[src/rtl/addsub_pkg.sv]
// addsub_pkg
// Shared definitions for the pipelined carry-lookahead add/sub unit:
// default geometry, the stage-record layout and a configuration check
// used at elaboration time by the top level.
package addsub_pkg;

  localparam int DEF_DATA_WIDTH  = 64;
  localparam int DEF_BLOCK_WIDTH = 16;
  localparam int DEF_TAG_WIDTH   = 4;
  localparam int STAGES          = DEF_DATA_WIDTH / DEF_BLOCK_WIDTH;

  // One pipeline stage register at the default geometry. The top level
  // declares the same layout against its own parameters.
  typedef struct packed {
    logic                      valid;
    logic [DEF_DATA_WIDTH-1:0] res;    // result bits resolved so far
    logic                      carry;  // carry out of the last resolved slice
    logic                      c_msb;  // carry into the MSB of that slice
    logic [DEF_DATA_WIDTH-1:0] lhs;    // only slices above the resolved ones matter
    logic [DEF_DATA_WIDTH-1:0] rhs;
    logic                      inv;
    logic [DEF_TAG_WIDTH-1:0]  tag;
  } stage_rec_t;

  function automatic bit cfg_ok(input int data_width, input int block_width);
    return (block_width >= 4) && (data_width >= block_width) &&
           ((data_width % block_width) == 0);
  endfunction

endpackage

[src/rtl/pipelined_cla_addsub_cla_block.sv]
// cla_block
// Combinational BLOCK_WIDTH-bit carry-lookahead slice.
//   a, b   : slice operands (b already conditionally inverted)
//   ci     : carry into bit 0 of the slice
//   s      : slice sum
//   co     : carry out of the slice MSB
//   c_msb  : carry into the slice MSB
//   grp_p  : group propagate, grp_g : group generate
module cla_block #(
  parameter int BLOCK_WIDTH = 16
) (
  input  logic [BLOCK_WIDTH-1:0] a,
  input  logic [BLOCK_WIDTH-1:0] b,
  input  logic                   ci,
  output logic [BLOCK_WIDTH-1:0] s,
  output logic                   co,
  output logic                   c_msb,
  output logic                   grp_p,
  output logic                   grp_g
);

  logic [BLOCK_WIDTH-1:0] p;
  logic [BLOCK_WIDTH-1:0] g;
  logic [BLOCK_WIDTH:0]   c;

  assign p = a ^ b;
  assign g = a & b;

  // Each carry is expanded as a flat sum of products of g/p and ci,
  // so no bit waits on the carry of its neighbour.
  always_comb begin
    logic gg;
    logic pp;
    gg = 1'b0;
    pp = 1'b1;
    c  = '0;
    c[0] = ci;
    for (int i = 0; i < BLOCK_WIDTH; i++) begin
      gg = 1'b0;
      pp = 1'b1;
      for (int j = i; j >= 0; j--) begin
        gg = gg | (g[j] & pp);
        pp = pp & p[j];
      end
      c[i+1] = gg | (pp & ci);
    end
  end

  always_comb begin
    grp_g = 1'b0;
    grp_p = 1'b1;
    for (int j = BLOCK_WIDTH - 1; j >= 0; j--) begin
      grp_g = grp_g | (g[j] & grp_p);
      grp_p = grp_p & p[j];
    end
  end

  assign s     = p ^ c[BLOCK_WIDTH-1:0];
  assign co    = c[BLOCK_WIDTH];
  assign c_msb = c[BLOCK_WIDTH-1];

endmodule

[src/rtl/pipelined_cla_addsub.sv]
// pipelined_cla_addsub
// Integer add/sub execution unit: {cout,res} = lhs + (inv ? ~rhs : rhs) + cin,
// resolved one BLOCK_WIDTH slice per stage with the carry registered between
// stages. Valid/ready on both sides with a single global stall.
//   clk, rst                      : clock, async active-high reset
//   in_valid/in_ready             : operation handshake
//   lhs, rhs, inv, cin, tag       : operation
//   out_valid/out_ready           : result handshake
//   res, cout, of, zero, out_tag  : registered result and flags
module pipelined_cla_addsub
  import addsub_pkg::*;
#(
  parameter int DATA_WIDTH  = DEF_DATA_WIDTH,
  parameter int BLOCK_WIDTH = DEF_BLOCK_WIDTH,
  parameter int TAG_WIDTH   = DEF_TAG_WIDTH
) (
  input  logic                  clk,
  input  logic                  rst,
  input  logic                  in_valid,
  output logic                  in_ready,
  input  logic [DATA_WIDTH-1:0] lhs,
  input  logic [DATA_WIDTH-1:0] rhs,
  input  logic                  inv,
  input  logic                  cin,
  input  logic [TAG_WIDTH-1:0]  tag,
  output logic                  out_valid,
  input  logic                  out_ready,
  output logic [DATA_WIDTH-1:0] res,
  output logic                  cout,
  output logic                  of,
  output logic                  zero,
  output logic [TAG_WIDTH-1:0]  out_tag
);

  localparam int N_STAGES = DATA_WIDTH / BLOCK_WIDTH;

  if (!cfg_ok(DATA_WIDTH, BLOCK_WIDTH)) begin : g_cfg_bad
    $error("pipelined_cla_addsub: DATA_WIDTH must be a multiple of BLOCK_WIDTH >= 4");
  end

  typedef struct packed {
    logic                  valid;
    logic [DATA_WIDTH-1:0] res;
    logic                  carry;
    logic                  c_msb;
    logic [DATA_WIDTH-1:0] lhs;
    logic [DATA_WIDTH-1:0] rhs;
    logic                  inv;
    logic [TAG_WIDTH-1:0]  tag;
  } stage_t;

  stage_t stg_q [N_STAGES];
  stage_t stg_d [N_STAGES];
  logic   zero_q;
  logic   advance;

  assign advance  = !stg_q[N_STAGES-1].valid || out_ready;
  assign in_ready = advance && !rst;

  for (genvar k = 0; k < N_STAGES; k++) begin : g_stage
    stage_t                 src;
    stage_t                 nxt;
    logic [BLOCK_WIDTH-1:0] s;
    logic                   cm;
    logic                   gp;
    logic                   gg;
    logic                   co_unused;

    if (k == 0) begin : g_head
      always_comb begin
        src       = '0;
        src.valid = in_valid && in_ready;
        src.carry = cin;
        src.lhs   = lhs;
        src.rhs   = rhs;
        src.inv   = inv;
        src.tag   = tag;
      end
    end else begin : g_body
      assign src = stg_q[k-1];
    end

    cla_block #(.BLOCK_WIDTH(BLOCK_WIDTH)) u_cla (
      .a     (src.lhs[k*BLOCK_WIDTH +: BLOCK_WIDTH]),
      .b     (src.rhs[k*BLOCK_WIDTH +: BLOCK_WIDTH] ^ {BLOCK_WIDTH{src.inv}}),
      .ci    (src.carry),
      .s     (s),
      .co    (co_unused),
      .c_msb (cm),
      .grp_p (gp),
      .grp_g (gg)
    );

    // Stage carry taken from the group terms: one AND-OR past the slice.
    always_comb begin
      nxt = src;
      nxt.res[k*BLOCK_WIDTH +: BLOCK_WIDTH] = s;
      nxt.carry = gg | (gp & src.carry);
      nxt.c_msb = cm;
    end

    assign stg_d[k] = nxt;
  end

  always_ff @(posedge clk or posedge rst) begin
    if (rst) begin
      for (int k = 0; k < N_STAGES; k++) stg_q[k] <= '0;
      zero_q <= 1'b0;
    end else if (advance) begin
      for (int k = 0; k < N_STAGES; k++) stg_q[k] <= stg_d[k];
      zero_q <= (stg_d[N_STAGES-1].res == '0);
    end
  end

  assign out_valid = stg_q[N_STAGES-1].valid;
  assign res       = stg_q[N_STAGES-1].res;
  assign cout      = stg_q[N_STAGES-1].carry;
  assign of        = stg_q[N_STAGES-1].c_msb ^ stg_q[N_STAGES-1].carry;
  assign zero      = zero_q;
  assign out_tag   = stg_q[N_STAGES-1].tag;

  // Operands are fully consumed by the time a record reaches the output.
  logic ops_unused;
  assign ops_unused = ^{stg_q[N_STAGES-1].lhs, stg_q[N_STAGES-1].rhs,
                        stg_q[N_STAGES-1].inv};

endmodule

[config.mk]
export PLATFORM = ihp-sg13g2
export DESIGN_NAME = pipelined_cla_addsub
export DESIGN_NICKNAME = d
export VERILOG_FILES = /design/src/rtl/addsub_pkg.sv /design/src/rtl/pipelined_cla_addsub_cla_block.sv /design/src/rtl/pipelined_cla_addsub.sv
export SDC_FILE = /design/constraint.sdc
export NUM_CORES = 1
export LEC_CHECK = 0
export BUFFER_PORTS_ARGS = -buffer_cell sg13g2_buf_2
export CORE_MARGIN = 18
export CORE_UTILIZATION = 41
export CTS_CLUSTER_SIZE = 5
export DETAILED_ROUTE_END_ITERATION = 16
export GPL_ROUTABILITY_DRIVEN = 1
export PLACE_DENSITY = 0.61
export SLEW_MARGIN = 20
export SYNTH_ARGS = -nofsm -noshare
export SYNTH_HDL_FRONTEND = slang
export SYNTH_SLANG_ARGS = --single-unit
[constraint.sdc]
create_clock -name clk -period 13.8 [get_ports clk]
set_input_delay 1.38 -clock clk [delete_from_list [all_inputs] [get_ports clk]]
set_output_delay 1.38 -clock clk [all_outputs]
set_load 0.05 [all_outputs]
Word level (Yosys, flattened, before mapping)
Cells that the tools add are included.
{"block": "classes", "bitwise": 1585, "n_reduce_logical": 6}
{"cell": "bitwise AND 1 bit", "count": 1024}
{"cell": "OR 1 bit", "count": 544}
{"cell": "bitwise XOR 16 bit", "count": 12}
{"cell": "bitwise AND 16 bit", "count": 4}
{"cell": "logical NOT 64 bit", "count": 1}
{"cell": "logical AND 1 bit", "count": 2}
{"cell": "logical NOT 1 bit", "count": 2}
{"cell": "logical OR 1 bit", "count": 1}
{"cell": "bitwise XOR 1 bit", "count": 1}
{"block": "word_totals", "regBits": 573, "in_bits": 138, "output_inout_bits": 73, "elab_cells": 1618}

Logic depth before layout (Yosys ltp)
Gate-level depths: netlist of the first run.
{"block": "depth", "ltp_word": 20, "depth_mapped": 20, "ltp_nobuf": 14}

Cells and area by module
Synthesis of the first run repeated with hierarchy kept, for this count alone.
{"block": "unflattened", "cells_unflattened": 1604, "hier_area_um2": 34911.9}
{"mod": "pipelined_cla_addsub", "n_inst": 1, "cells_each": 984, "area_each_um2": 28518.7, "seq_area_each_um2": 18664.7}
{"mod": "cla_block", "n_inst": 4, "cells_each": 155, "area_each_um2": 1598.3, "seq_area_each_um2": 0.0}

Worst setup path before layout of the first run
Ideal clock, no wire load.
{"block": "synth_path", "kind": "in2reg", "start": "input rst", "end": "register g_stage[1].nxt[199] (netlist name)", "setup_time_ns": 0.152, "t_arrival_ns": 7.447, "required_ns": 13.648, "setup_slack_ns": 6.200, "path_stages": 3, "path_buffers": 0, "cell_sequence": "inv_1 nand2_1 o21ai_1"}
{"block": "synth_between", "elab_chain_len": 3}
{"item": "from (decl)", "line_no": "pipelined_cla_addsub.sv:18", "text": "input logic rst,"}
{"item": "logical NOT 1 bit (no source line)"}
{"item": "logical AND 1 bit", "line_no": "pipelined_cla_addsub.sv:58", "text": "assign in_ready = advance && !rst;"}
{"item": "logical AND 1 bit", "line_no": "pipelined_cla_addsub.sv:72", "text": "src.valid = in_valid && in_ready;"}
No other way between the ends.
A chain may end at the register's enable or synchronous reset.

Final worst setup path of the first run
{"block": "layout_path", "start": "input rhs[1]", "end": "register g_stage[1].nxt[147] (netlist name)"}
{"block": "layout_between", "elab_chain_len": 7, "elab_cells_between_ends": 12, "cone_classes": "bitwise: 12"}
{"item": "from (decl)", "line_no": "pipelined_cla_addsub.sv:22", "text": "input logic [DATA_WIDTH-1:0] rhs,"}
{"item": "bitwise XOR 16 bit *", "line_no": "pipelined_cla_addsub.sv:85", "text": ".b (src.rhs[k*BLOCK_WIDTH +: BLOCK_WIDTH] ^ {BLOCK_WIDTH{src.inv}}),"}
{"item": "bitwise AND 16 bit / bitwise XOR 16 bit (equally long branches)", "line_no": "pipelined_cla_addsub_cla_block.sv:27, pipelined_cla_addsub_cla_block.sv:26"}
{"item": "bitwise AND 1 bit, on equally long branches", "line_no": "pipelined_cla_addsub_cla_block.sv:42, pipelined_cla_addsub_cla_block.sv:43"}
{"item": "OR 1 bit, or another cell as far along", "line_no": "pipelined_cla_addsub_cla_block.sv:42", "text": "gg = gg | (g[j] & pp);"}
{"item": "OR 1 bit / bitwise AND 1 bit (equally long branches)", "line_no": "pipelined_cla_addsub_cla_block.sv:42, pipelined_cla_addsub_cla_block.sv:45"}
{"item": "OR 1 bit *", "line_no": "pipelined_cla_addsub_cla_block.sv:45", "text": "c[i+1] = gg | (pp & ci);"}
{"item": "bitwise XOR 16 bit *", "line_no": "pipelined_cla_addsub_cla_block.sv:58", "text": "assign s = p ^ c[BLOCK_WIDTH-1:0];"}
Mark *: on every way between the ends. The rest lies on a longest branch, timed or not.

==> flow_summary_export.csv, run 1 <==
group,metric,value,unit
sta,setup_viol,0,
sta,post-route-period-util,0.2647,
sta,setup-tns-final,0,ns
power,pwr-share-seq,0.426,
synth,yosysWarnings,1,
power,vdd_ir_drop_max,1.814,mV
routing,via_count,14980,
floorplan,die_x,339.9,µm
sta,layout_min_cycle_time,3.653,ns
cts,clockRootBuffer,"buf_16",
power,p_per_area,128.5,nW/µm²
power,swShare,0.2935,
floorplan,start_util,0.4127,
place,dp_hpwl,53.91,mm
sta,finalHoldViolations,0,
setup_path,r2r-start,"g_stage[1].nxt[4]$_DFFE_PP0P_",
status,outcome,"finished, violations left",
floorplan,ioPinCount,211,
setup_path,reg2reg_depth,16,
global_route,grt_antenna_before_repair,0,
routing,drc,0,
global_route,grt_pass1_wl,107.7,mm
sta,rsz0062_at_grt,"false",
cts,numCtsBuffers,94,
global_route,grt_max_degree,17,
synth,ys_types,34,
synth,seq_area_frac_synth,0.4931,
synth,synth_fp_nets,2265,
layout,drive_above_1_share,0.1354,
floorplan,die_y,339.9,µm
place,place.gp.congestion,0.5163,
floorplan,nWellTaps,0,
place,port_buffers,210,
routing,drtPass1Iterations,4,
place,dpl_cell_area,38840,µm²
power,leakage,3359,nW
setup_path,worst_path_most_repeated_cell,"a221oi_1",
global_route,overflow,0,
synth,syn_inst,2127,
setup_path,slowest_stage,"o21ai_1",
synth,syn_area_per_cell,17.80,µm²
routing,viasPerCell,6.400,
sta,skew,0.03552,ns
global_route,track_usage,0.07792,
setup_path,critical_path_class,"primary input to flip-flop",
cts,cts_setup_buffers,0,
cts,clk_latency,0.35,ns
cts,htreeDepth,4,
sta,fmax,0.2738,GHz
hold_path,hold_end,"g_stage[3].nxt[118]$_DFFE_PP0P_",
setup_path,cp-start-kind,"primary input",
sta,tightest_slew,0.5911,ns
layout,design_area,43270,µm²
layout,nets,2476,
power,power_frac_comb,0.318,
setup_path,slowest_delay,0.27,ns
power,p_int,3.926,mW
setup_path,r2r_end,"g_stage[2].src[134]$_DFFE_PP0P_",
setup_path,required,14.00,ns
synth,ys_ff_latch,381,
sta,slew_viol_final,0,
routing,drtIter0Drc,921,
sta,max-slew-margin-rel,0.7643,
routing,drtAntennaViolNets,0,
power,netSwitchingPower,1.632,mW
power,clockPowerShare,0.256,
routing,totalWireLength,69.36,mm
cts,clockBufferDepth,3,
sta,drv_fanout,1,
setup_path,arrival,3.85,ns
setup_path,rrSetupSlack,10.61,ns
synth,synth_ff_type,"dfrbpq_1",
job,cap_violations,0,
cts,cts.sinks,381,
synth,syn_area,37860,µm²
floorplan,dieArea,115500,µm²
floorplan,coreArea,91740,µm²
routing,wl_per_cell,29.63,µm
layout,synthToLayoutAreaGrowth,14.31,%
setup_path,endpoint_kind,"flip-flop",
cts,cts_tree,"built",
global_route,grt_pass1_vias,15740,
setup_path,path_cells,"buf_2 > xnor2_1 > or3_1 > a221oi_1 > nor4_1 > o21ai_1 > a21o_1 > nand2_2 > a221oi_1 > a21oi_1 > nand3b_1 > buf_1 > or2_1 > a221oi_1 > a21o_1 > a21oi_1",
floorplan,fp-row-count,80,
cts,clk_pin_slew_worst_paths,0.02,ns
cts,cts_hold_buffers,0,
hold_path,hold_depth,2,
layout,diodes,0,
hold_path,min-delay-path-class,"flip-flop to flip-flop",
setup_path,path_max_fanout,8,
hold_path,hp-start,"g_stage[2].nxt[118]$_DFFE_PP0P_",
status,violations,"fanout limit",
cts,cts_resized,0,
==> Yosys cell counts (27+ instances only) <==
cell / instances / area [µm²]
mux2_1: 307 / 5570
nand2b_1: 35 / 317.5
and2_1: 37 / 335.7
nand3_1: 34 / 308.4
a221oi_1: 27 / 391.9
dfrbpq_1: 381 / 18660
xor2_1: 57 / 827.4
a21oi_1: 118 / 1070
inv_1: 59 / 321.1
nor3_1: 43 / 390.1
o21ai_1: 179 / 1624
buf_1: 244 / 1771
nor2_1: 121 / 878.2
xnor2_1: 128 / 1858
nand2_1: 146 / 1060
==> stage by stage <==
step / setup slack (ns) / power [mW] / utilization / hold slack, ns / instances
after global placement: 9.885 / 4.098 / 0.4234 / 0.2735 / 2242
after floorplan: 5.791 / 3.805 / - / 0.2605 / 2127
after detailed placement: 9.845 / 4.145 / 0.4234 / 0.2760 / 2242
after CTS: 10.21 / 5.589 / 0.4717 / 0.2695 / 2341
after global routing: 9.973 / 5.844 / 0.4717 / 0.1793 / 2341
final: 10.15 / 5.562 / 0.4717 / 0.2632 / 2341
==> power by group through the flow <==
stage                     Clock (mW)  Combinational (mW)  Sequential, mW
after global routing            1.49                1.94            2.42
after detailed placement           0                1.76            2.38
after global placement             0                1.72            2.37
final                           1.42                1.77            2.37
after CTS                       1.44                1.78            2.38
after floorplan                    0                1.55            2.26
==> how the worst max path moves through the flow <==
stage,endpoint,start,depth (start not counted)
2_1_floorplan,cout$_DFFE_PP0P_,rst,1
3_3_place_gp,g_stage[1].nxt[147]$_DFFE_PP0P_,lhs[1],16
3_5_place_dp,g_stage[1].nxt[147]$_DFFE_PP0P_,rhs[1],16
4_1_cts,in_ready,out_ready,4
5_1_grt,g_stage[1].src[134]$_DFFE_PP0P_,rhs[1],15
6_report,g_stage[1].nxt[147]$_DFFE_PP0P_,rhs[1],16
==> state kept, by name, indices dropped and copies added, names as in the netlist <==
| name | flops |
|---|---|
| zero | 1 |
| res | 64 |
| g_stage.src | 3 |
| out_tag | 4 |
| cout | 1 |
| stg_q | 1 |
| out_valid | 1 |
| g_stage.nxt | 306 |
==> routing by layer <==
metal | vias to the layer above | routed length (µm) | GRT usage
Metal1 | 7902 | - | -
Metal5 | - | 3 | 0
Metal3 | 253 | 30800 | 0.1244
Metal2 | 6826 | 37380 | 0.1942
Metal4 | 2 | 1176 | 0.0001096
==> worst max-delay path, delay by kind of cell <==
family	cells	cell delay, ns
compound gates	8	1.27
simple gates	5	0.75
buf+inv	2	0.29
xor+xnor	1	0.15
==> layout make-up <==
class,count,area [µm²]
clock buffer,98,4424
clock inverter,1,5.443
fill,5196,48460
inverter,59,321.1
multi-input combinational,1399,16550
sequential,381,18660
timing repair buffer,403,3306
==> logic make-up (layout without fill, tap and decap cells) <==
group,Yosys count,after routing,share of synthesized area
AND/OR/NAND/NOR,529,529,0.1197
buffers and inverters,347,561,0.06974
multiplexers,308,308,0.1482
flip-flops,381,381,0.4931
XOR/XNOR,185,185,0.07094
AO/OA/AOI/OAI,377,377,0.09838
==> layout by cell type (no fill, tap or decap) <==
master    synthesis  layout
dfrbpq_1        381     381
mux2_1          307     307
buf_2            25     210
buf_1           244     193
o21ai_1         179     179
nand2_1         146     146
xnor2_1         128     128
nor2_1          121     121
a21oi_1         118     118
buf_16            0      97
inv_1            59      60
xor2_1           57      57
nor3_1           43      43
and2_1           37      37
nand2b_1         35      35
nand3_1          34      34
a221oi_1         27      27
a21o_1           26      26
nor4_1           26      26
a22oi_1          23      23
nor2b_1          22      22
or2_1            21      21
nand4_1          12      12
nand3b_1          9       9
and4_1            7       7
or3_1             6       6
a21oi_2           4       4
and3_1            4       4
nor3_2            3       3
or4_1             1       1
nor4_2            1       1
nand2_2           1       1
mux4_1            1       1
buf_8             5       1
Note: power is estimated with default switching activity, not from simulation.
==> run 2: changes to the inputs <==
--- a/config.mk
+++ b/config.mk
@@ -11,7 +11,7 @@
 export CTS_CLUSTER_SIZE = 5
 export DETAILED_ROUTE_END_ITERATION = 16
 export GPL_ROUTABILITY_DRIVEN = 1
-export PLACE_DENSITY = 0.61
+export PLACE_DENSITY = 0.63
 export SLEW_MARGIN = 20
 export SYNTH_ARGS = -nofsm -noshare
 export SYNTH_HDL_FRONTEND = slang
==> constraint.sdc (replaced) <==
create_clock -name clk -period 3.2 [get_ports clk]
set_input_delay 0.32 -clock clk [delete_from_list [all_inputs] [get_ports clk]]
set_output_delay 0.32 -clock clk [all_outputs]
set_load 0.05 [all_outputs]
==> run 2 against run 1 <==
  * The flow still finishes with violations (fanout limit)
  * Final area up 0.80%
  * Largest cell class unchanged
  * Routed wire length rose by 0.38%
  * Combinational power grew to 4.3 times the previous value
  * Sequential cell count unchanged
  * Clock power rose to 4.3 times the previous value
  * Via count is 0.39% higher
  * First-iteration DRC count decreased by 21%
  * Critical endpoint is now g_stage[3].nxt[179]$_DFFE_PP0P_
  * Largest power group unchanged
==> flow_summary_export.csv, run 2 (synthesized netlist as in run 1, its figures left out) <==
group,metric,value,unit
status,outcome,"finished, violations left",
status,violations,"fanout limit",
floorplan,die_y,339.9,µm
layout,nets,2497,
layout,mostFrequentLayoutCells,"381 x dfrbpq_1, 307 x mux2_1, 217 x buf_2, 189 x buf_1, 179 x o21ai_1",
layout,final_common_cell,"dfrbpq_1",
cts,clockBufferDepth,3,
layout,design_area,43620,µm²
place,dpl_cell_area,38960,µm²
setup_path,critical_path_buf_inv_count,1,
place,dp_hpwl,53.86,mm
hold_path,hp-start,"lhs[55]",
routing,drtPass1Iterations,5,
setup_path,required,3.41,ns
global_route,overflow,0,
floorplan,coreArea,91740,µm²
routing,viasPerCell,6.368,
sta,tightest_slew,0.8097,ns
power,leakage,3351,nW
setup_path,r2r-start,"g_stage[2].nxt[4]$_DFFE_PP0P_",
floorplan,start_util,0.4127,
sta,max-slew-margin-rel,0.6771,
cts,clockRootBuffer,"buf_16",
routing,drc,0,
routing,totalWireLength,69.62,mm
global_route,grt_pass1_vias,15910,
sta,rsz0062_at_grt,"false",
sta,drv_fanout,1,
global_route,grt_antenna_before_repair,0,
cts,htreeDepth,4,
hold_path,min-delay-path-class,"primary input to flip-flop",
setup_path,startpoint,"g_stage[2].nxt[4]$_DFFE_PP0P_",
sta,finalHoldViolations,0,
setup_path,reg2reg_depth,15,
layout,largest_register_ffs,306,
setup_path,arrival,3.00,ns
sta,post-route-period-util,0.8722,
global_route,grt_max_degree,17,
global_route,track_usage,0.07839,
floorplan,nWellTaps,0,
cts,clk_pin_slew_worst_paths,0.02,ns
cts,cts_resized,0,
sta,fmax,0.3583,GHz
sta,skew,0.03207,ns
cts,cts.sinks,381,
setup_path,cp-endpoint,"g_stage[3].nxt[179]$_DFFE_PP0P_",
power,vdd_ir_drop_max,21.19,mV
layout,synthToLayoutAreaGrowth,15.22,%
sta,slew_viol_final,0,
routing,wl_per_cell,29.48,µm
sta,layout_min_cycle_time,2.791,ns
job,cap_violations,0,
setup_path,endpoint_kind,"flip-flop",
setup_path,cp-start-kind,"flip-flop",
floorplan,die_x,339.9,µm
place,place.gp.congestion,0.5088,
setup_path,path_cells,"buf_1 > mux2_1 > nand3b_1 > nand3b_1 > a21oi_1 > o21ai_1 > a22oi_1 > or3_1 > o21ai_1 > or2_1 > o21ai_1 > a221oi_1 > nand3b_1 > nand4_1 > a22oi_1",
setup_path,critPathTopFamily,"compound AO/OA/AOI/OAI gates",
floorplan,fp-row-count,80,
setup_path,slowest_delay,0.30,ns
cts,clk_latency,0.35,ns
place,port_buffers,210,
setup_path,path_max_fanout,7,
setup_path,slowest_stage,"a221oi_1",
sta,setup-tns-final,0,ns
sta,setup_viol,0,
layout,diodes,0,
setup_path,r2r_end,"g_stage[3].nxt[179]$_DFFE_PP0P_",
setup_path,rrSetupSlack,0.41,ns
floorplan,ioPinCount,211,
routing,drtAntennaViolNets,0,
setup_path,path_depth,15,
layout,drive_above_1_share,0.1393,
setup_path,critical_path_class,"flip-flop to flip-flop",
cts,numCtsBuffers,94,
global_route,grt_pass1_wl,108.1,mm
routing,drtIter0Drc,728,
cts,cts_tree,"built",
power,p_per_area,549.8,nW/µm²
floorplan,dieArea,115500,µm²
routing,via_count,15040,
## run 2: changes by cell type in the layout (fill, tap and decap cells not counted), sizes merged
cell / delta
dlygate4sd3: +14
buf: +7
## run 2: layout make-up
cell class	instances	area, µm²
Multi-Input combinational cell	1399	16550
Clock inverter	1	5.443
Clock buffer	98	4424
Sequential cell	381	18660
Fill cell	5123	48120
Inverter	59	326.6
Timing Repair Buffer	424	3645
## run 2: worst register-to-register path, stage delays in order (launching register included)
cell	delay, ns
dfrbpq_1	0.25
buf_1	0.19
mux2_1	0.16
nand3b_1	0.12
nand3b_1	0.11
a21oi_1	0.09
o21ai_1	0.17
a22oi_1	0.11
or3_1	0.23
o21ai_1	0.28
or2_1	0.21
o21ai_1	0.08
a221oi_1	0.30
nand3b_1	0.15
nand4_1	0.13
a22oi_1	0.10
## run 2: routing by layer
| metal | GRT usage | share of wire | up-vias | routed length [µm] |
|---|---|---|---|---|
| Metal3 | 0.1263 | 0.44 | 239 | 30870 |
| Metal1 | - | - | 7931 | - |
| Metal4 | 0.002229 | 0.023 | 2 | 1634 |
| Metal2 | 0.1917 | 0.53 | 6869 | 37110 |
| Metal5 | 0 | 0.000029 | - | 2 |
## run 2: through the flow
step           power, mW  std cells    util  setup WS (ns)  hold WS (ns)
6_report           23.98       2362  0.4755         0.4090        0.1634
3_5_place_dp       17.88       2249  0.4247         0.3248        0.2763
4_1_cts            24.11       2348  0.4730         0.4462        0.1059
2_1_floorplan      16.26       2127       -         0.7854        0.2605
3_3_place_gp       17.69       2249  0.4247         0.3821        0.2714
5_1_grt            25.23       2362  0.4755        0.09825      0.001507
## run 2: how the worst min path moves through the flow
stage | cells after the start | endpoint | slack (ns)
floorplan | 2 | res[51]$_DFFE_PP0P_ | 0.26
global placement | 2 | g_stage[1].nxt[135]$_DFFE_PP0P_ | 0.27
detailed placement | 2 | res[57]$_DFFE_PP0P_ | 0.28
CTS | 3 | g_stage[1].nxt[27]$_DFFE_PP0P_ | 0.11
global route | 2 | g_stage[1].nxt[124]$_DFFE_PP0P_ | 0.002
finish | 2 | g_stage[1].nxt[124]$_DFFE_PP0P_ | 0.16
## run 2: what timing repair did
| item | in CTS | in global routing |
|---|---|---|
| setup buffers | 0 | 0 |
| hold buffers | 0 | 14 |
| endpoints found under the hold margin | 0 | 14 |
## run 2: report_power, final
part           total, mW  internal [mW]  switching [mW]
sequential          10.2           9.12            1.08
clock               6.15           4.41            1.74
combinational       7.63           3.44            4.19
==> run 3: changes to the inputs <==
--- a/config.mk
+++ b/config.mk
@@ -11,8 +11,8 @@
 export CTS_CLUSTER_SIZE = 5
 export DETAILED_ROUTE_END_ITERATION = 16
 export GPL_ROUTABILITY_DRIVEN = 1
-export PLACE_DENSITY = 0.63
 export SLEW_MARGIN = 20
 export SYNTH_ARGS = -nofsm -noshare
 export SYNTH_HDL_FRONTEND = slang
+export SYNTH_HIERARCHICAL = 1
 export SYNTH_SLANG_ARGS = --single-unit
==> run 3 against run 2 <==
  * The flow still finishes with violations (fanout limit)
  * Register-to-register slack improved by 0.02 ns
  * Setup slack gained 0.020 ns
  * Global-route usage decreased by 0.23 points
  * Final area shrank 7.0%
  * Sequential share of layout area rose by 3.2 points
  * Power is 0.28% higher
  * Critical endpoint is now zero$_DFFE_PP0P_
  * Largest cell class unchanged
  * Highest routed layer unchanged
==> flow_summary_export.csv, run 3 <==
group,metric,value,unit
floorplan,dieArea,107100,µm²
place,port_buffers,210,
hold_path,hp-start,"lhs[17]",
place,dp_hpwl,48.73,mm
setup_path,path_max_fanout,7,
global_route,grt_pass1_vias,13570,
sta,fmax,0.3608,GHz
layout,nFillCells,4506,
cts,numCtsBuffers,94,
setup_path,arrival,2.96,ns
global_route,grt_antenna_before_repair,0,
synth,synth_fp_nets,1730,
routing,viasPerCell,6.421,
synth,syn_area,34770,µm²
setup_path,cp-start-kind,"flip-flop",
cts,clockBufferDepth,3,
hold_path,hold_end,"g_stage[1].nxt[86]$_DFFE_PP0P_",
status,violations,"fanout limit",
sta,skew,0.01010,ns
setup_path,reg2reg_depth,14,
power,p_per_area,593.1,nW/µm²
setup_path,critical_path_class,"flip-flop to flip-flop",
setup_path,critical_path_buf_inv_count,1,
cts,htreeDepth,4,
layout,mostFrequentLayoutCells,"381 x dfrbpq_1, 372 x mux2_1, 217 x buf_2, 137 x buf_1, 109 x xor2_1",
sta,setup_viol,0,
power,vdd_ir_drop_max,15.94,mV
global_route,track_usage,0.07613,
cts,clockRootBuffer,"buf_16",
floorplan,die_y,327.2,µm
global_route,grt_pass1_wl,95.54,mm
cts,clk_latency,0.32,ns
cts,cts_setup_buffers,0,
routing,drc,0,
routing,drtPass1Iterations,4,
floorplan,fp-row-count,76,
routing,drtIter0Drc,640,
cts,clk_pin_slew_worst_paths,0.02,ns
routing,wl_per_cell,32.42,µm
layout,diodes,0,
place,place.gp.congestion,0.5253,
setup_path,endpoint_kind,"flip-flop",
setup_path,path_cells,"buf_1 > xor2_1 > xor2_1 > nand3_1 > nand3_1 > a221oi_1 > nor4_1 > nor2b_1 > a21oi_1 > xnor2_1 > nor4_2 > nand4_1 > or4_1 > o21ai_1",
floorplan,start_util,0.4161,
setup_path,r2r_end,"zero$_DFFE_PP0P_",
job,cap_violations,0,
global_route,overflow,0,
layout,final_common_cell,"dfrbpq_1",
setup_path,rrSetupSlack,0.43,ns
synth,yosysWarnings,7,
layout,nets,2058,
setup_path,critPathTopFamily,"simple AND/OR/NAND/NOR gates",
setup_path,r2r-start,"g_stage[3].nxt[4]$_DFFE_PP0P_",
sta,setup-tns-final,0,ns
setup_path,startpoint,"g_stage[3].nxt[4]$_DFFE_PP0P_",
routing,via_count,12350,
setup_path,slowest_stage,"dfrbpq_1",
sta,post-route-period-util,0.8661,
synth,syn_area_per_cell,21.84,µm²
sta,finalHoldViolations,0,
cts,cts_resized,0,
floorplan,nWellTaps,0,
floorplan,coreArea,83560,µm²
floorplan,die_x,327.2,µm
routing,totalWireLength,62.34,mm
sta,slew_viol_final,0,
layout,design_area,40550,µm²
hold_path,hold_depth,2,
power,leakage,3032,nW
sta,layout_min_cycle_time,2.771,ns
setup_path,required,3.39,ns
sta,tightest_slew,0.7476,ns
sta,drv_fanout,1,
cts,cts.sinks,381,
setup_path,slowest_delay,0.26,ns
synth,syn_inst,1592,
layout,drive_above_1_share,0.1763,
sta,fin_hold_ws,0.1846,ns
place,dpl_cell_area,36120,µm²
floorplan,ioPinCount,211,
routing,drtAntennaViolNets,0,
sta,max-slew-margin-rel,0.7019,
cts,cts_tree,"built",
hold_path,min-delay-path-class,"primary input to flip-flop",
sta,rsz0062_at_grt,"false",
layout,synthToLayoutAreaGrowth,16.60,%
global_route,grt_max_degree,17,
layout,largest_register_ffs,306,
cts,cts_hold_buffers,0,
status,outcome,"finished, violations left",
run 3: worst max path at each step:
stage	endpoint	slack, ns	cells past startpoint
after global routing	zero$_DFFE_PP0P_	0.19	14
after floorplan	zero$_DFFE_PP0P_	0.72	15
final	zero$_DFFE_PP0P_	0.43	14
after detailed placement	zero$_DFFE_PP0P_	0.45	14
after global placement	zero$_DFFE_PP0P_	0.55	14
after CTS	zero$_DFFE_PP0P_	0.42	14
run 3: per-layer routing:
metal | global-route usage | wire, µm | vias to the layer above | part of all wire
Metal1 | - | - | 6509 | -
Metal2 | 0.1802 | 32270 | 5630 | 0.52
Metal3 | 0.1279 | 28900 | 206 | 0.46
Metal4 | 0.001428 | 1148 | 3 | 0.018
Metal5 | 0 | 11 | - | 0.00018
run 3: per-stage QoR:
stage,power [mW],setup slack [ns],instances,utilization
finish,24.05,0.4285,1923,0.4852
global route,25.25,0.1898,1923,0.4852
global placement,17.84,0.5468,1824,0.4322
detailed placement,18.00,0.4473,1824,0.4322
CTS,24.18,0.4174,1923,0.4852
floorplan,16.35,0.7217,1592,-
run 3: final cells by class:
class	instances	area [µm²]	area share
clock buffer	98	4424	0.1091
clock inverter	1	5.443	0.0001342
inverter	49	272.2	0.006712
multi-input combinational	1038	14190	0.3499
sequential	381	18660	0.4603
timing repair buffer	356	2992	0.07379
run 3: where the power goes:
group | internal [mW] | switching (mW)
clock | 4.41 | 1.71
combinational | 3.60 | 4.12
sequential | 9.19 | 1.02
